`src/rtl/damped_bus_arbiter.sv`:
```
// Round-robin arbiter for a shared damped net: one owner at a time, with idle
// turnaround cycles between owners and optional preemption of long holders.
//
// state   | meaning
// --------+---------------------------------------------------------------
// S_IDLE  | no owner, all enables low; arbitrate among pending requests
// S_GRANT | one requester owns the net, its gnt/oe high; hold counter runs
// S_TURN  | enables low for TURNAROUND cycles so drivers never overlap
module damped_bus_arbiter #(
   parameter int N          = 4,
   parameter int TURNAROUND = 1,
   parameter int MAX_HOLD   = 16
) (
   input  logic                 clk,
   input  logic                 rst_n,
   input  logic [N-1:0]         req,
   output logic [N-1:0]         gnt,
   output logic [N-1:0]         oe,
   output logic                 busy,
   output logic [$clog2(N)-1:0] owner,
   output logic                 preempt
);

   localparam int OW = $clog2(N);

   localparam logic [1:0] S_IDLE  = 2'd0;
   localparam logic [1:0] S_GRANT = 2'd1;
   localparam logic [1:0] S_TURN  = 2'd2;

   localparam logic [7:0] HOLD_LIM  = (MAX_HOLD > 0) ? 8'(MAX_HOLD - 1) : 8'd0;
   localparam logic [3:0] TURN_LOAD = (TURNAROUND > 0) ? 4'(TURNAROUND - 1) : 4'd0;

   logic [1:0]    state_q;
   logic [N-1:0]  gnt_q;
   logic [OW-1:0] owner_q;
   logic [7:0]    hold_q;
   logic [3:0]    turn_q;
   logic          preempt_q;

   logic [OW-1:0] win;
   logic [OW-1:0] cand;
   logic          found;
   logic [N-1:0]  win_oh;
   logic          others_req;
   logic          hold_hit;
   logic          owner_drop;

   // Search starts just after the last owner so every requester gets a turn.
   always_comb begin
      win   = owner_q;
      cand  = '0;
      found = 1'b0;
      for (int i = 1; i <= N; i++) begin
         cand = OW'((int'(owner_q) + i) % N);
         if (!found && req[cand]) begin
            found = 1'b1;
            win   = cand;
         end
      end
   end

   assign win_oh     = N'(1) << win;
   assign others_req = |(req & ~gnt_q);
   assign hold_hit   = (MAX_HOLD != 0) && (hold_q >= HOLD_LIM);
   assign owner_drop = !req[owner_q];

   always_ff @(posedge clk or negedge rst_n) begin
      if (!rst_n) begin
         state_q   <= S_IDLE;
         gnt_q     <= '0;
         owner_q   <= OW'(N - 1);
         hold_q    <= '0;
         turn_q    <= '0;
         preempt_q <= 1'b0;
      end else begin
         preempt_q <= 1'b0;
         case (state_q)
            S_IDLE: begin
               if (|req) begin
                  gnt_q   <= win_oh;
                  owner_q <= win;
                  hold_q  <= '0;
                  state_q <= S_GRANT;
               end
            end
            S_GRANT: begin
               // A voluntary release wins over a preempt in the same cycle.
               if (owner_drop || (hold_hit && others_req)) begin
                  gnt_q     <= '0;
                  preempt_q <= !owner_drop;
                  if (TURNAROUND == 0) begin
                     state_q <= S_IDLE;
                  end else begin
                     state_q <= S_TURN;
                     turn_q  <= TURN_LOAD;
                  end
               end else if (hold_q != 8'hFF) begin
                  hold_q <= hold_q + 8'd1;
               end
            end
            S_TURN: begin
               if (turn_q == 4'd0) state_q <= S_IDLE;
               else                turn_q  <= turn_q - 4'd1;
            end
            default: begin
               state_q <= S_IDLE;
               gnt_q   <= '0;
            end
         endcase
      end
   end

   assign gnt     = gnt_q;
   assign oe      = gnt_q;
   assign busy    = (state_q != S_IDLE);
   assign owner   = owner_q;
   assign preempt = preempt_q;

endmodule

```
`config.mk`:
```
export PLATFORM = ihp-sg13g2
export DESIGN_NAME = damped_bus_arbiter
export DESIGN_NICKNAME = d
export VERILOG_FILES = /design/src/rtl/damped_bus_arbiter.sv
export SDC_FILE = /design/constraint.sdc
export NUM_CORES = 1
export LEC_CHECK = 0
export BUFFER_PORTS_ARGS = -buffer_cell sg13g2_buf_2
export CAP_MARGIN = 20
export CORE_MARGIN = 20
export CORE_UTILIZATION = 55
export CTS_CLUSTER_DIAMETER = 40
export CTS_CLUSTER_SIZE = 7
export DETAILED_ROUTE_END_ITERATION = 10
export PLACE_DENSITY = 0.79
export SYNTH_ARGS = -nofsm -noshare
export SYNTH_HDL_FRONTEND = slang
export SYNTH_SLANG_ARGS = --single-unit
```
`constraint.sdc`:
```
create_clock -name clk -period 1.35 [get_ports clk]
set_clock_uncertainty 0.1 [all_clocks]
set_input_delay 0.135 -clock clk [delete_from_list [all_inputs] [get_ports clk]]
set_output_delay 0.135 -clock clk [all_outputs]
set_load 0.005 [all_outputs]
```
==> results of run 1 <==
-- area by class of cell --
class	count	area share, %
clock buffer	5	1.86
clock inverter	3	0.670
inverter	15	3.43
multi-input combinational	94	40.1
sequential	21	42.5
timing repair buffer	34	11.5
-- Yosys cell counts, types with 2 or more instances --
cell,n,area [µm²]
nand4_1,3,32.7
nand3b_1,2,25.4
nor2_1,10,72.6
nor4_1,3,32.7
or2_1,3,27.2
a21oi_1,6,54.4
a22oi_1,3,32.5
inv_1,14,76.2
dfrbpq_1,21,1030
o21ai_1,15,136
nor2b_1,3,27.2
nand2_1,7,50.8
and2_1,3,27.2
a21o_1,5,63.5
nand3_1,4,36.3
nand2b_1,6,54.4
buf_1,5,36.3
nor3_1,8,72.6
-- cell families after synthesis --
kind of cell / after synthesis / synth area share, %
xor gates and xnor gates: 2 / 1.34
DFF: 21 / 47.5
muxes: 2 / 2.59
buffers and inverters: 22 / 8.03
AOI/OAI and AO/OA: 32 / 15.2
and+or+nand+nor: 58 / 25.4
-- power by group through the flow --
stage / clock, µW / combinational [µW] / sequential [µW]
4_1_cts: 227 / 761 / 1180
2_1_floorplan: 0 / 562 / 1180
3_5_place_dp: 0 / 754 / 1200
6_report: 218 / 800 / 1190
5_1_grt: 254 / 882 / 1200
3_3_place_gp: 0 / 726 / 1190
-- layer usage --
metal	vias to the layer above	global-route usage, %	share of wire, %
Metal5	-	0	0
Metal4	0	0.229	3.3
Metal3	28	8.85	44
Metal2	489	13.5	53
Metal1	556	-	-
-- sequential cells by signal, summed over array words and instances (netlist names) --
name     count
state_q      2
gnt          4
hold_q       8
owner        2
turn_q       4
preempt      1
-- placed cells by master (no fill, tap or decap), types with 6 or more instances in the layout --
| cell | netlist | layout |
|---|---|---|
| buf_2 | 1 | 23 |
| inv_1 | 14 | 17 |
| dfrbpq_1 | 21 | 17 |
| buf_1 | 5 | 16 |
| o21ai_1 | 15 | 15 |
| nor2_1 | 10 | 10 |
| nor3_1 | 8 | 8 |
| nand2_1 | 7 | 7 |
| nand2b_1 | 6 | 6 |
| a21oi_1 | 6 | 6 |
-- worst paths after layout --
check | start | end | slack [ns]
worst max-delay path | hold_q[5] | gnt[0] | 0.09
min in group clk | turn_q[3] | turn_q[3] | 0.19
worst max register to register | hold_q[5] | gnt[0] | 0.09
worst min register to register | turn_q[3] | turn_q[3] | 0.19
worst min-delay path | rst_n | gnt[1] | 0.08
max in group asynchronous | rst_n | preempt | 0.76
-- critical path, cell delays in order (launching register included) --
cell      delay [ns]
dfrbpq_1        0.23
nor4_2          0.16
nand2_1         0.11
a21o_2          0.18
o21ai_1         0.20
a21o_1          0.17
-- metrics by stage --
step	util (%)	hold WS, ns
6_report	68.9	0.0797
5_1_grt	68.9	0.0553
4_1_cts	67.1	0.0681
3_5_place_dp	65.4	0.174
3_3_place_gp	65.4	0.172
2_1_floorplan	-	0.132
-- what timing repair did --
item,4_1_cts,5_1_grt
gates resized for setup,0,5
setup buffers,0,6
hold buffers,0,0
setup endpoints to repair,0,11
==> impl_metrics.json, run 1 <==
{
  "worstMarginPinSlew_ns": 0.220,
  "avgSynthCellArea_um2": 15.8,
  "drv_fanout": 0,
  "routed_wl_um": 3950,
  "cts.htree.levels": 2,
  "portBuffers": 17,
  "antenna_cells": 0,
  "final_antenna_net_count": 0,
  "clockBufferDepth": 2,
  "num_rows": 15,
  "die_area_mm2": 0.0106,
  "maxCapViolations": 0,
  "grt_max_degree": 9,
  "crit_required_ns": 1.33,
  "ys_seq_area_share_pct": 47.5,
  "power.leakage_uw": 0.0774,
  "drv_slew": 0,
  "well_tap_count": 0,
  "outcome": "finished, final reports clean",
  "clock_latency_ns": 0.20,
  "antenna_found_initial": 0,
  "clkSinkCount": 21,
  "critPathKind": "flop to flop",
  "metal2_length_um": 2080,
  "die_w_um": 103,
  "crit_fanout": 5,
  "startpoint_type": "flop",
  "vias_per_cell": 6.24,
  "ys_seq_elements": 21,
  "dp_hpwl_um": 3050,
  "path_clk_slew_ns": 0.08,
  "peakVddDrop_mv": 9.13,
  "hold_class": "input pin to async pin",
  "cts_root_buf": "buf_2",
  "slew_headroom_pct": 91.2,
  "place_area_mm2": 0.00231,
  "r2r_cells": 5,
  "combPwrFrac_pct": 36.2,
  "drt_iter0_drc": 63,
  "fp.dieH_um": 103,
  "globalRoute.totalOverflow": 0,
  "power_switching_uw": 675,
  "multi_input_area_um2": 976,
  "yosys_warnings": 1,
  "drive_gt1_share_pct": 19.8,
  "finalNonFillerCells": 172,
  "crit_path_end_kind": "flop",
  "vias": 1073,
  "drt_pass1_iterations": 4,
  "dr_wl_metal3_um": 1740,
  "timing.fmax_mhz": 794,
  "regArea_mm2": 0.00104,
  "fin_crit_sh_pct": 93.3,
  "start_util_pct": 61.3,
  "grt_pass1_wl_um": 6320,
  "area.growth.synth_to_final_pct": 12.4,
  "setup_viol": 0,
  "num_io_pins": 18,
  "power_density_mw_per_mm2": 906,
  "seq_power_share_pct": 53.9,
  "p_clk_share_pct": 9.9,
  "switching_share_pct": 30.6,
  "synthFlopType": "dfrbpq_1",
  "postLayoutCellArea_mm2": 0.00244,
  "cts_buffers": 5,
  "post-place-cells": 158,
  "wl_metal4_um": 131,
  "design.core.area_mm2": 0.00354,
  "post_drt_wl_per_cell_um": 23.0,
  "pre_cts_ws_ns": 0.0891,
  "syn_inst": 137,
  "arrival_ns": 1.24,
  "tns_ns": 0,
  "ys_types": 34,
  "layout.nets": 177,
  "rsz0062_at_grt": "no",
  "track_usage_pct": 5.49,
  "grt_pass1_vias": 1055,
  "setup_slack_ns": 0.0902,
  "synth.net_count": 143,
  "cts_tree": "done",
  "hold_violations": 0,
  "drc_errors": 0,
  "finalPower_uw": 2210,
  "internal_power_uw": 1530,
  "n_fill_cell": 188,
  "gp_congestion": 0.516,
  "period_needed_ns": 1.26,
  "syn_area_mm2": 0.00217
}
Power figures use the tool's default switching activity.
==> run 2: changes to the inputs <==
--- a/config.mk
+++ b/config.mk
@@ -13,6 +13,8 @@
 export CTS_CLUSTER_SIZE = 7
 export DETAILED_ROUTE_END_ITERATION = 10
 export PLACE_DENSITY = 0.79
+export SETUP_SLACK_MARGIN = 0.1
+export SKIP_CTS_REPAIR_TIMING = 1
 export SYNTH_ARGS = -nofsm -noshare
 export SYNTH_HDL_FRONTEND = slang
 export SYNTH_SLANG_ARGS = --single-unit
==> run 2 against run 1 <==
Effect of this change:
- non-clock buffer count is 13 higher
- via count is 6.8% higher
- die area stayed put
- largest power group unchanged
- critical path depth is 1 higher
- combinational power is 11% higher
- fmax hardly changed
==> impl_metrics.json, run 2 (synthesis results as in run 1) <==
{
  "cp.depth": 6,
  "num_io_pins": 18,
  "crit_path_end_kind": "flop",
  "die_w_um": 103,
  "utilization_pct": 72.6,
  "cts_buffers": 5,
  "power_density_mw_per_mm2": 894,
  "tns_ns": 0,
  "setup_viol": 0,
  "drive_gt1_share_pct": 24.3,
  "clock_latency_ns": 0.20,
  "fp.dieH_um": 103,
  "area.growth.synth_to_final_pct": 18.5,
  "layout.nets": 190,
  "cp_top_family": "compound AO/OA/AOI/OAI gates",
  "clkSinkCount": 21,
  "place_area_mm2": 0.00231,
  "path_clk_slew_ns": 0.07,
  "maxCapViolations": 0,
  "cts_tree": "done",
  "dr_wl_metal3_um": 1760,
  "finalNonFillerCells": 185,
  "regMostFlops": "hold_q",
  "cp_common_cell": "o21ai_1",
  "hold_class": "input pin to async pin",
  "cp_num_buf_inv": 1,
  "globalRoute.totalOverflow": 0,
  "antenna_found_initial": 0,
  "drc_errors": 0,
  "clockBufferDepth": 2,
  "routed_wl_um": 4260,
  "portBuffers": 17,
  "die_area_mm2": 0.0106,
  "metal2_length_um": 2310,
  "largest_register_ffs": 8,
  "r2r_cells": 6,
  "slew_headroom_pct": 91.2,
  "crit_required_ns": 1.31,
  "setup_slack_ns": 0.0901,
  "final_common_cell": "buf_1",
  "design.core.area_mm2": 0.00354,
  "cp_slowest_cell": "dfrbpq_2",
  "hold_violations": 0,
  "cts_root_buf": "buf_2",
  "post-place-cells": 158,
  "period_needed_ns": 1.26,
  "arrival_ns": 1.22,
  "antenna_cells": 0,
  "well_tap_count": 0,
  "start_util_pct": 61.3,
  "wl_metal4_um": 194,
  "layout_common_cells": "buf_1 (27), buf_2 (24), inv_1 (17), o21ai_1 (15), dfrbpq_1 (11)",
  "peakVddDrop_mv": 8.65,
  "num_rows": 15,
  "pre_cts_ws_ns": 0.0891,
  "gp_congestion": 0.516,
  "drv_fanout": 0,
  "postLayoutCellArea_mm2": 0.00257,
  "cts.htree.levels": 2,
  "max_stage_delay_ns": 0.22,
  "drt_iter0_drc": 79,
  "power.leakage_uw": 0.0752,
  "outcome": "finished, final reports clean",
  "drt_pass1_iterations": 4,
  "worstMarginPinSlew_ns": 0.220,
  "vias_per_cell": 6.19,
  "rsz0062_at_grt": "yes",
  "dp_hpwl_um": 3050,
  "fin_crit_sh_pct": 93.3,
  "vias": 1146,
  "grt_pass1_wl_um": 6320,
  "grt_pass1_vias": 1055,
  "post_drt_wl_per_cell_um": 23.0,
  "grt_max_degree": 9,
  "final_antenna_net_count": 0,
  "track_usage_pct": 5.49,
  "critPathKind": "flop to flop",
  "startpoint_type": "flop",
  "cp_cell_sequence": "nand4_1, or2_1, o21ai_1, o21ai_1, buf_2, o21ai_1",
  "timing.fmax_mhz": 794,
  "crit_fanout": 5,
  "n_fill_cell": 162,
  "drv_slew": 0
}
[run 2: changes by cell type in the layout (fill, tap and decap cells not counted), sizes merged]
cell	previous run	this run
buf	39	52
[run 2: where the power goes]
group / internal, µW / switching (µW)
Clock: 80.8 / 136
Sequential: 1100 / 91.4
Combinational: 410 / 482
Total: 1590 / 709
[run 2: final cells by class]
cell class / instances / area [µm²] / area share [%]
Multi-Input combinational cell: 94 / 994 / 38.7
Sequential cell: 21 / 1050 / 40.7
Inverter: 15 / 83.5 / 3.25
Clock buffer: 5 / 45.4 / 1.77
Timing Repair Buffer: 47 / 383 / 14.9
Clock inverter: 3 / 16.3 / 0.636
[run 2: worst paths after layout]
path                            from  slack (ns)   endpoint
max                        hold_q[0]        0.09  hold_q[1]
min                            rst_n        0.08     gnt[1]
max reg2reg                hold_q[0]        0.09  hold_q[1]
min reg2reg                turn_q[3]        0.19  turn_q[3]
max in group asynchronous      rst_n        0.77  hold_q[3]
min in group clk           turn_q[3]        0.19  turn_q[3]
[run 2: layer usage]
metal,track usage (%),part of all wire [%],vias to the layer above
Metal1,-,-,582
Metal5,0,0,-
Metal4,0.229,4.5,0
Metal3,8.85,41,43
Metal2,13.5,54,521
[run 2: metrics by stage]
stage	total power (µW)	hold WS (ns)
2_1_floorplan	1740	0.132
3_3_place_gp	1920	0.172
3_5_place_dp	1960	0.174
4_1_cts	2170	0.0681
5_1_grt	2430	0.0600
6_report	2300	0.0782
==> run 3: changes to the inputs <==
--- a/config.mk
+++ b/config.mk
@@ -5,6 +5,7 @@
 export SDC_FILE = /design/constraint.sdc
 export NUM_CORES = 1
 export LEC_CHECK = 0
+export ABC_AREA = 1
 export BUFFER_PORTS_ARGS = -buffer_cell sg13g2_buf_2
 export CAP_MARGIN = 20
 export CORE_MARGIN = 20
@@ -12,7 +13,7 @@
 export CTS_CLUSTER_DIAMETER = 40
 export CTS_CLUSTER_SIZE = 7
 export DETAILED_ROUTE_END_ITERATION = 10
-export PLACE_DENSITY = 0.79
+export PLACE_DENSITY = 0.78
 export SETUP_SLACK_MARGIN = 0.1
 export SKIP_CTS_REPAIR_TIMING = 1
 export SYNTH_ARGS = -nofsm -noshare
==> run 3 against run 2 <==
Effect of this change:
- the run now ends with negative setup slack unresolved
- first-iteration DRC count increased by 22%
- critical endpoint is now hold_q[4]
- worst setup slack got worse by 0.094 ns
- utilization is 0.42 points higher
- hold slack got worse by 0.011 ns
==> impl_metrics.json, run 3 <==
{
  "hold_class": "input pin to async pin",
  "power_density_mw_per_mm2": 951,
  "cp_slowest_cell": "dfrbpq_2",
  "synth.net_count": 193,
  "max_stage_delay_ns": 0.24,
  "combPwrFrac_pct": 50.3,
  "crit_start": "owner[0]",
  "final_antenna_net_count": 0,
  "crit_required_ns": 1.33,
  "syn_area_mm2": 0.00242,
  "rsz0062_at_grt": "yes",
  "setup_slack_ns": -0.00399,
  "ys_types": 26,
  "n_fill_cell": 190,
  "power.leakage_uw": 0.0847,
  "fp.dieH_um": 106,
  "dp_hpwl_um": 3320,
  "cp_common_cell": "nand2_2",
  "ys_seq_area_share_pct": 42.5,
  "outcome": "finished, violations left",
  "violations": "negative setup slack",
  "clock_latency_ns": 0.21,
  "hold_violations": 0,
  "globalRoute.totalOverflow": 0,
  "power_switching_uw": 1010,
  "startpoint_type": "flop",
  "r2r_cells": 10,
  "grt_pass1_wl_um": 6850,
  "synth_mux_area_share_pct": 0.749,
  "cp_top_family": "simple AND/OR/NAND/NOR gates",
  "cts_tree": "done",
  "regMostFlops": "hold_q",
  "ys_seq_elements": 21,
  "internal_power_uw": 1750,
  "timing.fmax_mhz": 739,
  "drv_fanout": 0,
  "num_rows": 16,
  "finalPower_uw": 2760,
  "design.core.area_mm2": 0.00398,
  "switching_share_pct": 36.5,
  "cts.htree.levels": 2,
  "crit_path_end_kind": "flop",
  "area.growth.synth_to_final_pct": 19.9,
  "multi_input_area_mm2": 0.00123,
  "portBuffers": 17,
  "place_area_mm2": 0.00258,
  "yosysTopAreaCellShare_pct": 42.5,
  "cts_buffers": 5,
  "post_drt_wl_per_cell_um": 20.1,
  "synth_top_cell_by_area": "dfrbpq_1",
  "synth_common_cells": "nand2_1 (55), inv_1 (25), dfrbpq_1 (21), nor2_1 (16), o21ai_1 (13)",
  "grt_max_degree": 9,
  "utilization_pct": 73.0,
  "vias_per_cell": 5.65,
  "p_clk_share_pct": 8.0,
  "drv_slew": 0,
  "seq_power_share_pct": 41.7,
  "track_usage_pct": 5.60,
  "yosysMostFrequentCell": "nand2_1",
  "synth_comb_area_leader": "simple AND/OR/NAND/NOR gates",
  "maxCapViolations": 0,
  "synthTopCellsByArea": "dfrbpq_1 (42%), nand2_1 (16%), inv_1 (5.6%)",
  "clkSinkCount": 21,
  "cp_num_buf_inv": 2,
  "synth_xor_area_share_pct": 2.40,
  "fin_crit_sh_pct": 100,
  "cp_cell_sequence": "buf_2, nor2_2, a21oi_2, nand2_2, nand2_2, nand3_1, nand2_2, nand2_2, buf_8, o21ai_1",
  "gp_congestion": 0.458,
  "setup_viol": 1,
  "crit_fanout": 6,
  "well_tap_count": 0,
  "finalNonFillerCells": 234,
  "antenna_found_initial": 0,
  "pre_cts_ws_ns": -0.0169,
  "die_area_mm2": 0.0113,
  "die_w_um": 106,
  "period_needed_ns": 1.35,
  "cp.depth": 10,
  "drive_gt1_share_pct": 29.9,
  "path_clk_slew_ns": 0.07,
  "synth_compound_area_share_pct": 9.59,
  "layout.nets": 239,
  "clockBufferDepth": 2,
  "worstMarginPinSlew_ns": 0.239,
  "drt_pass1_iterations": 4,
  "synth_simple_gate_area_share_pct": 35.4,
  "grt_pass1_vias": 1173,
  "start_util_pct": 60.9,
  "peakVddDrop_mv": 9.75,
  "syn_inst": 187,
  "layout_common_cells": "nand2_1 (43), inv_1 (27), buf_2 (25), nand2_2 (22), buf_1 (22)",
  "avgSynthCellArea_um2": 13.0,
  "postLayoutCellArea_mm2": 0.00290,
  "reg2reg_from": "owner[0]",
  "routed_wl_um": 4700,
  "cts_root_buf": "buf_2",
  "critPathKind": "flop to flop",
  "arrival_ns": 1.33,
  "largest_register_ffs": 8,
  "post-place-cells": 206,
  "yosys_warnings": 1,
  "antenna_cells": 0,
  "synthFlopType": "dfrbpq_1",
  "num_io_pins": 18,
  "slew_headroom_pct": 90.5,
  "drt_iter0_drc": 96,
  "drc_errors": 0,
  "vias": 1322,
  "regArea_mm2": 0.00104,
  "final_common_cell": "nand2_1"
}
-- run 3: layout make-up --
| cell class | instances | share of cell area, % |
|---|---|---|
| Multi-Input combinational cell | 133 | 42.5 |
| Clock inverter | 3 | 0.562 |
| Sequential cell | 21 | 35.7 |
| Clock buffer | 5 | 1.56 |
| Inverter | 26 | 5.00 |
| Timing Repair Buffer | 46 | 14.7 |
-- run 3: metal layers --
metal	global-route usage [%]	up-vias	routed length, µm
Metal1	-	684	-
Metal3	7.67	42	1670
Metal5	0	-	0
Metal2	15.6	596	2810
Metal4	0.220	0	215
-- run 3: cells by family after synthesis --
logic type                Yosys count
and+or+nand+nor                   104
buffers and inverters              33
AOI/OAI and AO/OA                  24
DFF                                21
xor gates and xnor gates            4
muxes                               1
-- run 3: power by group through the flow --
| stage | registers, µW | clock network [µW] | logic (µW) |
|---|---|---|---|
| 2_1_floorplan | 1130 | 0 | 846 |
| 6_report | 1150 | 221 | 1390 |
| 4_1_cts | 1140 | 225 | 1110 |
| 3_3_place_gp | 1150 | 0 | 1070 |
| 5_1_grt | 1160 | 256 | 1550 |
| 3_5_place_dp | 1160 | 0 | 1100 |
-- run 3: path summary, 6_finish.rpt --
path	slack (ns)	to
setup / recovery	-0.004	hold_q[4]
hold / removal	0.07	hold_q[7]
setup reg to reg	-0.004	hold_q[4]
hold reg to reg	0.19	turn_q[3]
max in group asynchronous	0.77	owner[0]
min in group clk	0.19	turn_q[3]
-- run 3: stage by stage --
stage	hold slack [ns]	TNS [ns]
floorplan	0.132	0
global placement	0.162	0
finish	0.0668	-0.00399
global route	0.0554	-0.869
detailed placement	0.177	-0.0511
CTS	0.0680	-0.224
